==> src/rtl/uart_tx_scheduler.sv <==
// -----------------------------------------------------------------------------
// uart_tx_scheduler
//
// Shares the interface UART and the ext1 UART transmitters between two packet
// requesters: the menu FSM and the external-response path. Each packet is two
// bytes (byte1, then byte2), sent to any subset of the two UARTs. Requests are
// arbitrated round-robin, the winning packet is latched, completion is tracked
// per channel, and a watchdog aborts a byte whose tx_done never arrives.
//
// Ports
//   clk_50mhz, reset_n_internal    clock, asynchronous active-low reset
//   req_menu / menu_byte1/2 / menu_dest   menu packet request (level, held to ack)
//   req_ext  / ext_byte1/2  / ext_dest    external packet request
//     dest bit0 = interface UART, bit1 = ext1 UART
//   tx_active_if/ext1, tx_done_if/ext1    UART status (done is a 1-cycle pulse)
//   tx_dv_if/ext1, tx_byte_if/ext1        1-cycle TX strobes and data
//   ack_menu, ack_ext              1-cycle packet-complete pulse
//   err_timeout                    1-cycle pulse with the ack of an aborted packet
//   busy                           high in every state except IDLE
//   grant_src                      0 = menu, 1 = ext; current or last packet source
// -----------------------------------------------------------------------------
module uart_tx_scheduler #(
  parameter int TX_TIMEOUT_CYCLES = 250_000,
  parameter int CNT_W             = 20
) (
  input  logic       clk_50mhz,
  input  logic       reset_n_internal,
  input  logic       req_menu,
  input  logic [7:0] menu_byte1,
  input  logic [7:0] menu_byte2,
  input  logic [1:0] menu_dest,
  input  logic       req_ext,
  input  logic [7:0] ext_byte1,
  input  logic [7:0] ext_byte2,
  input  logic [1:0] ext_dest,
  input  logic       tx_active_if,
  input  logic       tx_done_if,
  input  logic       tx_active_ext1,
  input  logic       tx_done_ext1,
  output logic       tx_dv_if,
  output logic       tx_dv_ext1,
  output logic [7:0] tx_byte_if,
  output logic [7:0] tx_byte_ext1,
  output logic       ack_menu,
  output logic       ack_ext,
  output logic       err_timeout,
  output logic       busy,
  output logic       grant_src
);

  localparam logic [2:0] S_IDLE  = 3'd0;
  localparam logic [2:0] S_SEND1 = 3'd1;
  localparam logic [2:0] S_WAIT1 = 3'd2;
  localparam logic [2:0] S_SEND2 = 3'd3;
  localparam logic [2:0] S_WAIT2 = 3'd4;
  localparam logic [2:0] S_ACK   = 3'd5;

  localparam logic [CNT_W-1:0] TIMEOUT_VAL = CNT_W'(TX_TIMEOUT_CYCLES);

  logic [2:0]       r_state;
  logic [7:0]       r_byte1;
  logic [7:0]       r_byte2;
  logic [1:0]       r_dest;
  logic [1:0]       r_done;
  logic [CNT_W-1:0] r_cnt;
  logic             r_last_grant;
  logic             r_grant_src;
  logic             r_tx_dv_if;
  logic             r_tx_dv_ext1;
  logic [7:0]       r_tx_byte_if;
  logic [7:0]       r_tx_byte_ext1;
  logic             r_ack_menu;
  logic             r_ack_ext;
  logic             r_err;
  logic             r_busy;

  logic [1:0] w_active;
  logic [1:0] w_done_in;
  logic [1:0] w_done_acc;
  logic       w_all_done;
  logic       w_chan_idle;
  logic       w_timeout;
  logic       w_req_any;
  logic       w_pick_ext;
  logic [7:0] w_send_byte;

  // Channel vectors use the dest encoding: bit0 = interface, bit1 = ext1.
  assign w_active    = {tx_active_ext1, tx_active_if};
  assign w_done_in   = {tx_done_ext1, tx_done_if};
  // Done pulses on unselected channels are masked off here.
  assign w_done_acc  = r_done | (w_done_in & r_dest);
  assign w_all_done  = (w_done_acc & r_dest) == r_dest;
  assign w_chan_idle = (w_active & r_dest) == 2'b00;
  assign w_timeout   = (r_cnt == TIMEOUT_VAL);
  assign w_req_any   = req_menu | req_ext;
  // On a tie the source that did not win last time is served.
  assign w_pick_ext  = req_ext & (~req_menu | ~r_last_grant);
  assign w_send_byte = (r_state == S_SEND1) ? r_byte1 : r_byte2;

  // NOTE: sequential state is written with non-blocking assignments only, so
  // every register samples pre-edge values regardless of statement order.
  always_ff @(posedge clk_50mhz or negedge reset_n_internal) begin
    if (!reset_n_internal) begin
      r_state        <= S_IDLE;
      r_byte1        <= '0;
      r_byte2        <= '0;
      r_dest         <= '0;
      r_done         <= '0;
      r_cnt          <= '0;
      r_last_grant   <= 1'b1;
      r_grant_src    <= 1'b0;
      r_tx_dv_if     <= 1'b0;
      r_tx_dv_ext1   <= 1'b0;
      r_tx_byte_if   <= '0;
      r_tx_byte_ext1 <= '0;
      r_ack_menu     <= 1'b0;
      r_ack_ext      <= 1'b0;
      r_err          <= 1'b0;
      r_busy         <= 1'b0;
    end else begin
      // Strobes and acks are single-cycle pulses unless re-asserted below.
      r_tx_dv_if   <= 1'b0;
      r_tx_dv_ext1 <= 1'b0;
      r_ack_menu   <= 1'b0;
      r_ack_ext    <= 1'b0;
      r_err        <= 1'b0;

      case (r_state)
        S_IDLE: begin
          if (w_req_any) begin
            r_byte1      <= w_pick_ext ? ext_byte1 : menu_byte1;
            r_byte2      <= w_pick_ext ? ext_byte2 : menu_byte2;
            r_dest       <= w_pick_ext ? ext_dest  : menu_dest;
            r_grant_src  <= w_pick_ext;
            r_last_grant <= w_pick_ext;
            r_busy       <= 1'b1;
            r_state      <= S_SEND1;
          end
        end

        S_SEND1, S_SEND2: begin
          if (r_dest == 2'b00) begin
            // Nothing to send: complete the packet without any strobe.
            r_ack_menu <= ~r_grant_src;
            r_ack_ext  <= r_grant_src;
            r_state    <= S_ACK;
          end else if (w_chan_idle) begin
            if (r_dest[0]) begin
              r_tx_dv_if   <= 1'b1;
              r_tx_byte_if <= w_send_byte;
            end
            if (r_dest[1]) begin
              r_tx_dv_ext1   <= 1'b1;
              r_tx_byte_ext1 <= w_send_byte;
            end
            // Clearing here discards any done pulse from an earlier transfer
            // that lands in this cycle; flags only accumulate in WAIT states.
            r_done  <= 2'b00;
            r_cnt   <= '0;
            r_state <= (r_state == S_SEND1) ? S_WAIT1 : S_WAIT2;
          end
        end

        S_WAIT1, S_WAIT2: begin
          r_done <= w_done_acc;
          if (w_all_done) begin
            if (r_state == S_WAIT1) begin
              r_state <= S_SEND2;
            end else begin
              r_ack_menu <= ~r_grant_src;
              r_ack_ext  <= r_grant_src;
              r_state    <= S_ACK;
            end
          end else if (w_timeout) begin
            // Abort: remaining bytes are skipped and the ack carries the error.
            r_err      <= 1'b1;
            r_ack_menu <= ~r_grant_src;
            r_ack_ext  <= r_grant_src;
            r_state    <= S_ACK;
          end else begin
            r_cnt <= r_cnt + 1'b1;
          end
        end

        S_ACK: begin
          r_busy  <= 1'b0;
          r_state <= S_IDLE;
        end

        default: begin
          r_busy  <= 1'b0;
          r_state <= S_IDLE;
        end
      endcase
    end
  end

  assign tx_dv_if     = r_tx_dv_if;
  assign tx_dv_ext1   = r_tx_dv_ext1;
  assign tx_byte_if   = r_tx_byte_if;
  assign tx_byte_ext1 = r_tx_byte_ext1;
  assign ack_menu     = r_ack_menu;
  assign ack_ext      = r_ack_ext;
  assign err_timeout  = r_err;
  assign busy         = r_busy;
  assign grant_src    = r_grant_src;

endmodule

==> config.mk <==
export PLATFORM = asap7
export DESIGN_NAME = uart_tx_scheduler
export DESIGN_NICKNAME = d
export VERILOG_FILES = /design/src/rtl/uart_tx_scheduler.sv
export SDC_FILE = /design/constraint.sdc
export NUM_CORES = 1
export LEC_CHECK = 0
export BUFFER_PORTS_ARGS = -buffer_cell BUFx2_ASAP7_75t_R
export CORE_ASPECT_RATIO = 0.7
export CORE_MARGIN = 2.5
export CORE_UTILIZATION = 62
export CORNER = TC
export DETAILED_ROUTE_END_ITERATION = 7
export PLACE_DENSITY = 0.86
export SKIP_CTS_REPAIR_TIMING = 1
export SLEW_MARGIN = 10
export SYNTH_ARGS = -nofsm -noshare
export SYNTH_HDL_FRONTEND = slang
export SYNTH_SLANG_ARGS = --single-unit
==> constraint.sdc <==
# times in ps, capacitances in fF
create_clock -name clk_50mhz -period 690 [get_ports clk_50mhz]
set_input_delay 69 -clock clk_50mhz [delete_from_list [all_inputs] [get_ports clk_50mhz]]
set_output_delay 69 -clock clk_50mhz [all_outputs]
set_load 2 [all_outputs]
---- Word-level counts from Yosys, hierarchy flattened ----
Cells that the tools add are included.
word-level totals
  word-level logic and storage cells ...... 99
  input port bits ......................... 44
  RAM bits ................................ 0
  output and inout bits ................... 23
  flip-flop bits (word level) ............. 67
  bits in latches ......................... 0
  memories kept ........................... 0
  ROM bits ................................ 0
cells by class
  bitwise operators ....................... 12
  reduce and logical (&&, ||, !) cells .... 14
  $lt $le $gt $ge ......................... 0
  mux-type cells .......................... 43
  multipliers ............................. 0
  shift-type cells ........................ 0
  equal/unequal tests ..................... 13
  add/sub/neg operators ................... 1
  divide/modulo/power cells ............... 0
operators with widths
  cell                   number
  $mux 20                4
  $pmux 20 s2            1
  $mux 8                 3
  $mux 3                 7
  $add 20x1->20 const B  1
  $eq 20x18->1 const B   1
  $mux 1                 20
  $ne 2x2->1 const B     5
  $pmux 3 s3             1
  $reduce_and 4->1       2
  $and 2x2->2            3
  $eq 3x2->1 const B     2
  $mux 2                 3
  $ne 3x3->1 const B     2
  $pmux 1 s2             3
  $reduce_and 3->1       2
  $not 1->1              5
  $reduce_and 5->1       1
  $logic_not 2->1        2
  $pmux 2 s2             1
  $reduce_and 2->1       2
  $reduce_or 2->1        2
  $reduce_or 4->1        1
  $eq 3x1->1 const B     1
  7 further kinds        8

---- Longest topological paths before layout ----
Gate-level depths: netlist (run 1).
  word-level depth ........................ 6
  gate-level depth with buffers ........... 9
  depth with buffers taken out ............ 6

---- Worst setup path after synthesis (run 1) ----
No wires, ideal clock.
  kind .................................... reg-to-reg
  start point ............................. reg r_cnt[1]
  end point ............................... reg r_cnt[19]
  clock period less this slack ............ 375.6 ps
  buffers on the path ..................... 0
  slack ................................... 314.4 ps
  arrival ................................. 351.8 ps
  stages on the path, launching flop included .. 7
  required time ........................... 666.2 ps
  library setup time ...................... 23.8 ps
  cells stage by stage .................... DFFASRHQNx1 > OR5x1 > OR5x1 > OR5x1 > OR4x1 > OA21x2 > NOR2x2
between the ends
  longest elaborated chain between the ends .. 4
  elaborated cells between the ends (all ways) .. 7
  classes of those cells .................. add/sub: 1; eq/ne: 2; mux: 3; reduce/logical: 1
ends and longest elaborated chain
  what                    line  source
  start, declared         65    logic [CNT_W-1:0] r_cnt;
  start signal, assigned  181   r_cnt <= r_cnt + 1'b1;
  $add 20x1->20           181
  $mux 20                 174   end else if (w_timeout) begin
  $mux 20                 166   if (w_all_done) begin
  $pmux 20 s2             128   case (r_state)
Several ways; a longest one is shown, not always the timed one. The select of a mux whose other input is x is not followed.
A chain may end at the register's enable or synchronous reset.

---- Worst setup path after layout (run 1) ----
  start point ............................. reg r_state[1]
  end point ............................... reg r_cnt[13]
between the ends
  longest elaborated chain between the ends .. 4
  elaborated cells between the ends (all ways) .. 13
  classes of those cells .................. eq/ne: 8; mux: 1; reduce/logical: 4
ends and longest elaborated chain
  what                                                                     line  source
  start, declared                                                          60    logic [2:0] r_state;
  start signal, assigned                                                   160   r_state <= (r_state == S_SEND1) ? S_WAIT1 : S_WAIT2;
  $eq 3x2->1, or another cell as far along                                 128
  $reduce_or 2->1                                                          128
  $ne 2x2->1 (no source line) / $reduce_bool 2->1 (equally long branches)  --
  $reduce_and 5->1 (no source line)                                        --
Several ways; a longest one is shown, not always the timed one.

==> results of run 1 <==
-- cells in the final DEF (no fill, tap or decap), types with 10 or more instances in the layout --
cell type     n
OR3x1        18
OA211x2      21
AND2x2       26
OA21x2       11
NAND2x1      25
INVx1        66
OR2x2        10
OAI21x1      14
AOI21x1      40
TIEHIx1      67
AO21x1       27
BUFx2        67
DFFASRHQNx1  67
AND3x1       16
-- power by group through the flow --
stage	registers, µW	logic, µW	clock network [µW]
floorplan	188	243	0
global placement	201	269	0
detailed placement	202	273	0
CTS	199	274	84.4
global route	203	288	88.3
finish	200	272	83.7
-- area by class of cell --
class / count / area (µm²) / share of cell area, %
sequential: 67 / 25.4 / 39.5
multi-input combinational: 244 / 24.8 / 38.5
timing repair buffer: 67 / 4.90 / 7.62
tie: 67 / 2.93 / 4.56
inverter: 66 / 2.89 / 4.49
tap: 56 / 1.63 / 2.54
clock buffer: 13 / 1.57 / 2.45
clock inverter: 3 / 0.219 / 0.340
-- path summary, 6_finish.rpt --
check                      slack, ps  cells past startpoint              end
min in group clk_50mhz            44                      4       r_byte2[4]
hold reg to reg                   57                      1       r_byte1[3]
setup reg to reg                 201                      6        r_cnt[13]
hold / removal                    32                      1  tx_byte_ext1[5]
max in group asynchronous        511                      2     r_last_grant
setup / recovery                 201                      6        r_cnt[13]
-- registers in the layout, indices dropped and copies added (netlist names) --
register      flops
err_timeout       1
r_cnt            20
ack_menu          1
ack_ext           1
grant_src         1
tx_dv_ext1        1
r_last_grant      1
r_state           3
tx_byte_if        8
r_dest            2
r_byte1           8
tx_dv_if          1
busy              1
r_byte2           8
r_done            2
tx_byte_ext1      8
-- metrics by stage --
| step | area [µm²] | power, µW |
|---|---|---|
| 6_report | 64.3 | 556 |
| 2_1_floorplan | 57.6 | 431 |
| 3_3_place_gp | 62.5 | 470 |
| 3_5_place_dp | 62.5 | 475 |
| 5_1_grt | 64.3 | 579 |
| 4_1_cts | 64.3 | 557 |
-- cells by family (layout without fill, tap and decap cells) --
family / after synthesis / in the layout
buffers and inverters: 87 / 149
AOI/OAI and AO/OA: 121 / 121
DFF: 67 / 67
xor gates and xnor gates: 1 / 1
and+or+nand+nor: 122 / 122
other: 1 / 67
-- metal layers --
metal | routed length [µm] | global-route usage, %
M2 | 418 | 16.5
M3 | 487 | 11.4
M4 | 203 | 3.63
M5 | 43 | 2.09
M6 | 0 | 0
M7 | 0 | 0
==> results_dict.tcl, run 1 <==
set metrics [dict create \
    power_density_nw_per_um2 8650 \
    die_w_um 16.2 \
    worst_pin_slew_ps 222 \
    fill_cells 428 \
    crit_arrival_ps 533 \
    fin_util_pct 76.1 \
    skew_ps 4.17 \
    yosysSeqAreaShare_pct 46.4 \
    htree_num_levels 3 \
    clkLatencyLatePin_ps 63 \
    final_cells 583 \
    hpwl_um 893 \
    antenna_cells 0 \
    status "completed" \
    crit_start "r_state[1]" \
    area_growth_pct 17.6 \
    synth_area_leader_cell "DFFASRHQNx1" \
    pre_cts_ws_ps 202 \
    p_leak_uw 0.0425 \
    grt_pass1_vias 3550 \
    whs_ps 32.1 \
    drtAntennaViolNets 0 \
    numClockSinks 67 \
    worstSetupPathType "reg -> reg" \
    fmax_ghz 2.04 \
    worstSetupStartpointType "flop" \
    synth_fa_ha_area_share_pct 0 \
    coreArea_um2 84.5 \
    overflow 0 \
    cp.buffers_inverters 0 \
    synth-simple-area-share_pct 20.5 \
    ys_top_cells_by_count "DFFASRHQNx1 (67), INVx1 (66), AOI21x1 (40)" \
    synth.cell_area_um2 54.7 \
    cts-buffers-inserted 9 \
    comb_power_share_pct 49.0 \
    track_usage_pct 6.82 \
    cts-root-buf "BUFx4" \
    totalWireLength_um 1150 \
    worst_slack_ps 201 \
    slew_headroom_pct 30.7 \
    hold_class "in -> async" \
    num_vias 4058 \
    netlist_instances 399 \
    critPathTopFamily "simple AND/OR/NAND/NOR gates" \
    drive_above_1_share_pct 29.2 \
    drv_cap 0 \
    reg2reg_from "r_state[1]" \
    grt_max_degree 39 \
    syn_area_per_cell_um2 0.137 \
    ys_seq_elements 67 \
    yosysMostFrequentCell "DFFASRHQNx1" \
    avgRoutedWirePerCell_um 1.98 \
    path_clk_slew_ps 21 \
    critPathSlowestCell "AO221x1" \
    avgViaCountPerCell 6.96 \
    grt_pass1_wl_um 1850 \
    hold_viol_final 0 \
    initial_utilization_pct 64.7 \
    power_frac_clock_pct 15.1 \
    critPathCaptureType "flop" \
    switching_share_pct 40.8 \
    die_y_um 12.9 \
    row_count 28 \
    cp_data_required_time_ps 733 \
    ys_top_cells_by_area "DFFASRHQNx1 (46%), AOI21x1 (8.5%), INVx1 (5.3%)" \
    dieArea_um2 209 \
    placed_cells 567 \
    synth-compound-area-share_pct 24.4 \
    ys_async_sr_fraction_pct 100 \
    dr.first_iter.drc_count 188 \
    crit_chain "XOR2x2 -> AND2x2 -> AND5x1 -> AO221x1 -> NOR2x1 -> OAI21x1" \
    yosysWarnings 1 \
    final_max_slew_viol_count 0 \
    max_stage_delay_ps 115 \
    clockBufferDepth 2 \
    worst-path-max-fanout 22 \
    tns_ps 0 \
    yosys.area_share.xor_xnor_pct 0.293 \
    cts_tree "done" \
    rsz0062_at_grt "false" \
    dr.pass1.iters 4 \
    sequentialPowerShare_pct 36.0 \
    fin_crit_ps 489 \
    routabilityCongestion 0.593 \
    final_nets 566 \
    io_buffer_count 66 \
    synth_comb_area_leader "compound AO/OA/AOI/OAI gates" \
    fin_crit_sh_pct 70.9 \
    yosysUniqueCellTypes 28 \
    remaining_drc_errors 0 \
    switching_power_uw 227 \
    setup_viol 0 \
    io-pin-count 67 \
    p_int_uw 329 \
    synth_top_area_share_pct 46.4 \
    ys.flop_type "DFFASRHQNx1" \
    ir_drop_mv 4.78 \
]
(Power assumes the default switching activity.)
==> run 2: changes to the inputs <==
Settings changed: CORE_UTILIZATION 62 to 57, PLACE_DENSITY 0.86 to 0.8.
Clock period 690 ps to 510 ps, I/O delays scaled along.
==> run 2 against run 1 <==
  * Routed wire length grew 2.6%
  * Count of clock-buffer cells in the layout unchanged
  * Global-route usage decreased by 0.34 points
  * Combinational power is 39% higher
  * First-iteration DRC count shrank 11%
  * Final cell count is 0.86% higher
  * Via count grew 3.3%
  * Clock power is 29% higher
  * Critical endpoint is now r_cnt[9]
  * Largest power group unchanged
==> results_dict.tcl, run 2 (synthesis results as in run 1) <==
set metrics [dict create \
    clockBufferDepth 2 \
    grt_pass1_wl_um 1850 \
    dr.first_iter.drc_count 167 \
    regMostFlops "r_cnt" \
    die_w_um 16.7 \
    dr.pass1.iters 4 \
    initial_utilization_pct 59.9 \
    rsz0062_at_grt "false" \
    fin_crit_ps 419 \
    worst_pin_slew_ps 203 \
    area_growth_pct 18.0 \
    hold_class "in -> async" \
    status "completed" \
    routabilityCongestion 0.571 \
    drtAntennaViolNets 0 \
    io_buffer_count 66 \
    clkLatencyLatePin_ps 63 \
    whs_ps 17.7 \
    fin_crit_sh_pct 82.2 \
    numClockSinks 67 \
    crit_chain "XOR2x2 -> AND2x2 -> BUFx3 -> AO221x1 -> BUFx3 -> OR3x1 -> AND3x1" \
    io-pin-count 67 \
    fin_area_um2 64.5 \
    totalWireLength_um 1180 \
    worst-path-max-fanout 12 \
    coreArea_um2 91.3 \
    power_density_nw_per_um2 11700 \
    overflow 0 \
    fin_util_pct 70.6 \
    num_vias 4190 \
    avgViaCountPerCell 7.13 \
    cp.buffers_inverters 2 \
    drv_cap 0 \
    crit_arrival_ps 464 \
    remaining_drc_errors 0 \
    skew_ps 4.36 \
    largest_reg_flops 20 \
    p_leak_uw 0.0427 \
    final_common_cell "BUFx2" \
    grt_max_degree 44 \
    critPathSlowestCell "DFFASRHQNx1" \
    avgRoutedWirePerCell_um 2.01 \
    critPathTopFamily "buffers and inverters" \
    max_stage_delay_ps 90 \
    fmax_ghz 2.39 \
    dieArea_um2 220 \
    htree_num_levels 3 \
    cts-buffers-inserted 9 \
    worstSetupStartpointType "flop" \
    cp_data_required_time_ps 555 \
    cts-root-buf "BUFx4" \
    ir_drop_mv 3.08 \
    track_usage_pct 6.48 \
    antenna_cells 0 \
    critPathCaptureType "flop" \
    cts_tree "done" \
    path_clk_slew_ps 21 \
    fill_cells 489 \
    grt_pass1_vias 3525 \
    drive_above_1_share_pct 29.6 \
    layout_common_cells "BUFx2 (68), DFFASRHQNx1 (67), TIEHIx1 (67), INVx1 (66), AOI21x1 (40)" \
    slew_headroom_pct 36.6 \
    row_count 29 \
    die_y_um 13.2 \
    final_max_slew_viol_count 0 \
    placed_cell_area_um2 62.8 \
    final_nets 569 \
    hpwl_um 920 \
    worstSetupPathType "reg -> reg" \
    tns_ps 0 \
    setup_viol 0 \
    hold_viol_final 0 \
    critical_path.most_common_cell "BUFx3" \
]
run 2: worst register-to-register path: stages, from the launching register on:
cell         delay, ps
DFFASRHQNx1         90
XOR2x2              48
AND2x2              39
BUFx3               40
AO221x1             81
BUFx3               52
OR3x1               27
AND3x1              24
run 2: worst paths after layout:
check,from,to,slack [ps],depth (start not counted)
setup reg to reg,r_state[2],r_cnt[9],91,7
hold reg to reg,r_byte1[7],r_byte1[7],57,1
max in group asynchronous,reset_n_internal,tx_byte_if[3],368,2
min in group clk_50mhz,menu_byte2[3],r_byte2[3],25,4
hold / removal,reset_n_internal,tx_byte_if[5],18,1
setup / recovery,r_state[2],r_cnt[9],91,7
run 2: metal layers:
metal,vias to the layer above,global-route usage [%],wire length (µm),part of all wire [%]
M1,1538,-,-,-
M2,2225,16.1,458,39
M4,54,3.58,191,16
M7,-,0,0,0
M5,2,2.05,43,3.6
M6,0,0,1,0.085
M3,371,10.3,486,41
run 2: cell type report:
class                   instances  area, µm²  share of cell area, %
clock buffers                  13       1.44                   2.24
clock inverters                 3      0.248                  0.384
inverters                      66       2.89                   4.47
multi-input cells             244       24.8                   38.4
flip-flops and latches         67       25.4                   39.4
well taps                      58       1.69                   2.62
tie cells                      67       2.93                   4.54
repair buffers                 70       5.16                   8.00
run 2: through the flow:
| step | worst slack (ps) | cells | power [µW] |
|---|---|---|---|
| final | 90.9 | 588 | 753 |
| after global routing | 81.5 | 588 | 783 |
| after CTS | 94.7 | 588 | 754 |
| after detailed placement | 97.4 | 572 | 648 |
| after global placement | 104 | 572 | 640 |
| after floorplan | 134 | 465 | 583 |
run 2: power by group:
part           switching (µW)  internal (µW)
clock                    54.9           52.8
combinational             209            170
sequential               47.4            218
==> run 3: changes to the inputs <==
Settings changed: CORE_UTILIZATION 57 to 52, PLACE_DENSITY 0.8 to 0.77.
Clock period 510 ps to 355 ps, I/O delays scaled along.
==> run 3 against run 2 <==
  * Clock power up 35%
  * Non-clock buffer count up 13
  * Critical endpoint is now r_cnt[19]
  * The flow now finishes with violations (negative hold slack)
  * Sequential power up 37%
  * Total power up 45%
  * Critical path depth down 1
  * Largest power group unchanged
  * Maximum frequency up 28%
  * Via count down 2.0%
==> results_dict.tcl, run 3 (synthesis results as in run 1) <==
set metrics [dict create \
    clkLatencyLatePin_ps 64 \
    comb_power_share_pct 53.2 \
    switching_power_uw 461 \
    io-pin-count 67 \
    drv_cap 0 \
    path_clk_slew_ps 24 \
    worstSetupStartpointType "flop" \
    sequentialPowerShare_pct 33.4 \
    max_stage_delay_ps 64 \
    worst_pin_slew_ps 197 \
    crit_chain "OR5x1 -> OR5x1 -> OR5x1 -> OR4x1 -> OA21x2 -> NOR2x2" \
    drtAntennaViolNets 0 \
    power_density_nw_per_um2 16500 \
    remaining_drc_errors 0 \
    track_usage_pct 6.32 \
    fin_crit_ps 328 \
    antenna_cells 0 \
    final_cells 605 \
    numClockSinks 67 \
    critical_path.most_common_cell "OR5x1" \
    die_w_um 17.3 \
    dieArea_um2 234 \
    worst-path-max-fanout 5 \
    placed_cells 588 \
    whs_ps -0.170 \
    cts_tree "done" \
    crit_arrival_ps 373 \
    io_buffer_count 66 \
    critPathTopFamily "simple AND/OR/NAND/NOR gates" \
    hold_class "in -> async" \
    hold_viol_final 1 \
    avgRoutedWirePerCell_um 1.96 \
    final_max_slew_viol_count 0 \
    cts-root-buf "BUFx4" \
    regMostFlops "r_cnt" \
    die_y_um 13.6 \
    hpwl_um 937 \
    dr.pass1.iters 4 \
    htree_num_levels 3 \
    layout_common_cells "DFFASRHQNx1 (67), TIEHIx1 (67), BUFx2 (67), INVx1 (66), AOI21x1 (40)" \
    status "finished, violations left" \
    overflow 0 \
    ir_drop_mv 4.29 \
    p_int_uw 630 \
    setup_viol 0 \
    initial_utilization_pct 53.5 \
    routabilityCongestion 0.556 \
    critPathSlowestCell "DFFASRHQNx1" \
    rsz0062_at_grt "false" \
    area_growth_pct 20.8 \
    grt_pass1_vias 3727 \
    coreArea_um2 102 \
    final_nets 582 \
    violations "negative hold slack" \
    avgViaCountPerCell 6.79 \
    cp.buffers_inverters 0 \
    skew_ps 4.36 \
    power_frac_clock_pct 13.4 \
    grt_pass1_wl_um 1920 \
    worstSetupPathType "reg -> reg" \
    cp_data_required_time_ps 400 \
    critPathCaptureType "flop" \
    switching_share_pct 42.2 \
    drive_above_1_share_pct 31.3 \
    cts-buffers-inserted 9 \
    slew_headroom_pct 38.4 \
    fmax_ghz 3.05 \
    largest_reg_flops 20 \
    fin_crit_sh_pct 92.5 \
    clockBufferDepth 2 \
    p_leak_uw 0.0451 \
    grt_max_degree 43 \
    row_count 31 \
    totalWireLength_um 1190 \
    num_vias 4107 \
    dr.first_iter.drc_count 124 \
]
run 3: cell types whose count changed in the layout (fill, tap and decap cells not counted):
cell          previous run  this run
BUFx3                    4        12
BUFx6f                   0         4
BUFx10                   1         0
BUFx2                   68        67
BUFx8                    1         0
CKINVDCx5p33             0         1
INVx3                    2         3
INVx4                    0         1
INVx5                    1         2
run 3: area by class of cell:
type | instances | area (µm²)
Fill cell | 537 | 36.1
Sequential cell | 67 | 25.4
Multi-Input combinational cell | 244 | 24.8
Timing Repair Buffer | 83 | 6.52
Tie cell | 67 | 2.93
Inverter | 66 | 2.89
Tap cell | 62 | 1.81
Clock buffer | 9 | 0.919
Clock inverter | 7 | 0.831
run 3: worst paths after layout:
kind                             startpoint              end  slack, ps  depth (start not counted)
min reg2reg                      r_byte1[0]       r_byte1[0]         57                          1
max                                r_cnt[2]        r_cnt[19]         27                          6
min in group clk_50mhz        menu_byte1[4]       r_byte1[4]          8                          4
max reg2reg                        r_cnt[2]        r_cnt[19]         27                          6
max in group asynchronous  reset_n_internal         r_cnt[6]        250                          3
min                        reset_n_internal  tx_byte_ext1[5]       -0.2                          2
run 3: power groups by stage:
stage               Clock [µW]  Sequential (µW)  Combinational [µW]
floorplan                    0              366                 472
global placement             0              369                 573
detailed placement           0              370                 583
CTS                        147              364                 583
global route               156              370                 614
finish                     146              364                 581
run 3: through the flow:
step,total power [µW],worst slack [ps],area [µm²],setup TNS [ps],utilization [%]
floorplan,838,-10.8,57.6,-21.6,-
global placement,942,31.8,64.2,0,62.9
detailed placement,953,26.9,64.2,0,62.9
CTS,1090,29.1,66.0,0,64.6
global route,1140,20.9,66.0,0,64.7
finish,1090,26.7,66.0,0,64.7
run 3: per-layer routing:
metal / track usage, % / wire, µm / vias up
M1: - / - / 1564
M2: 14.8 / 443 / 2197
M3: 11.0 / 506 / 304
M4: 3.11 / 179 / 42
M5: 2.11 / 57 / 0
M6: 0 / 0 / 0
M7: 0 / 0 / -
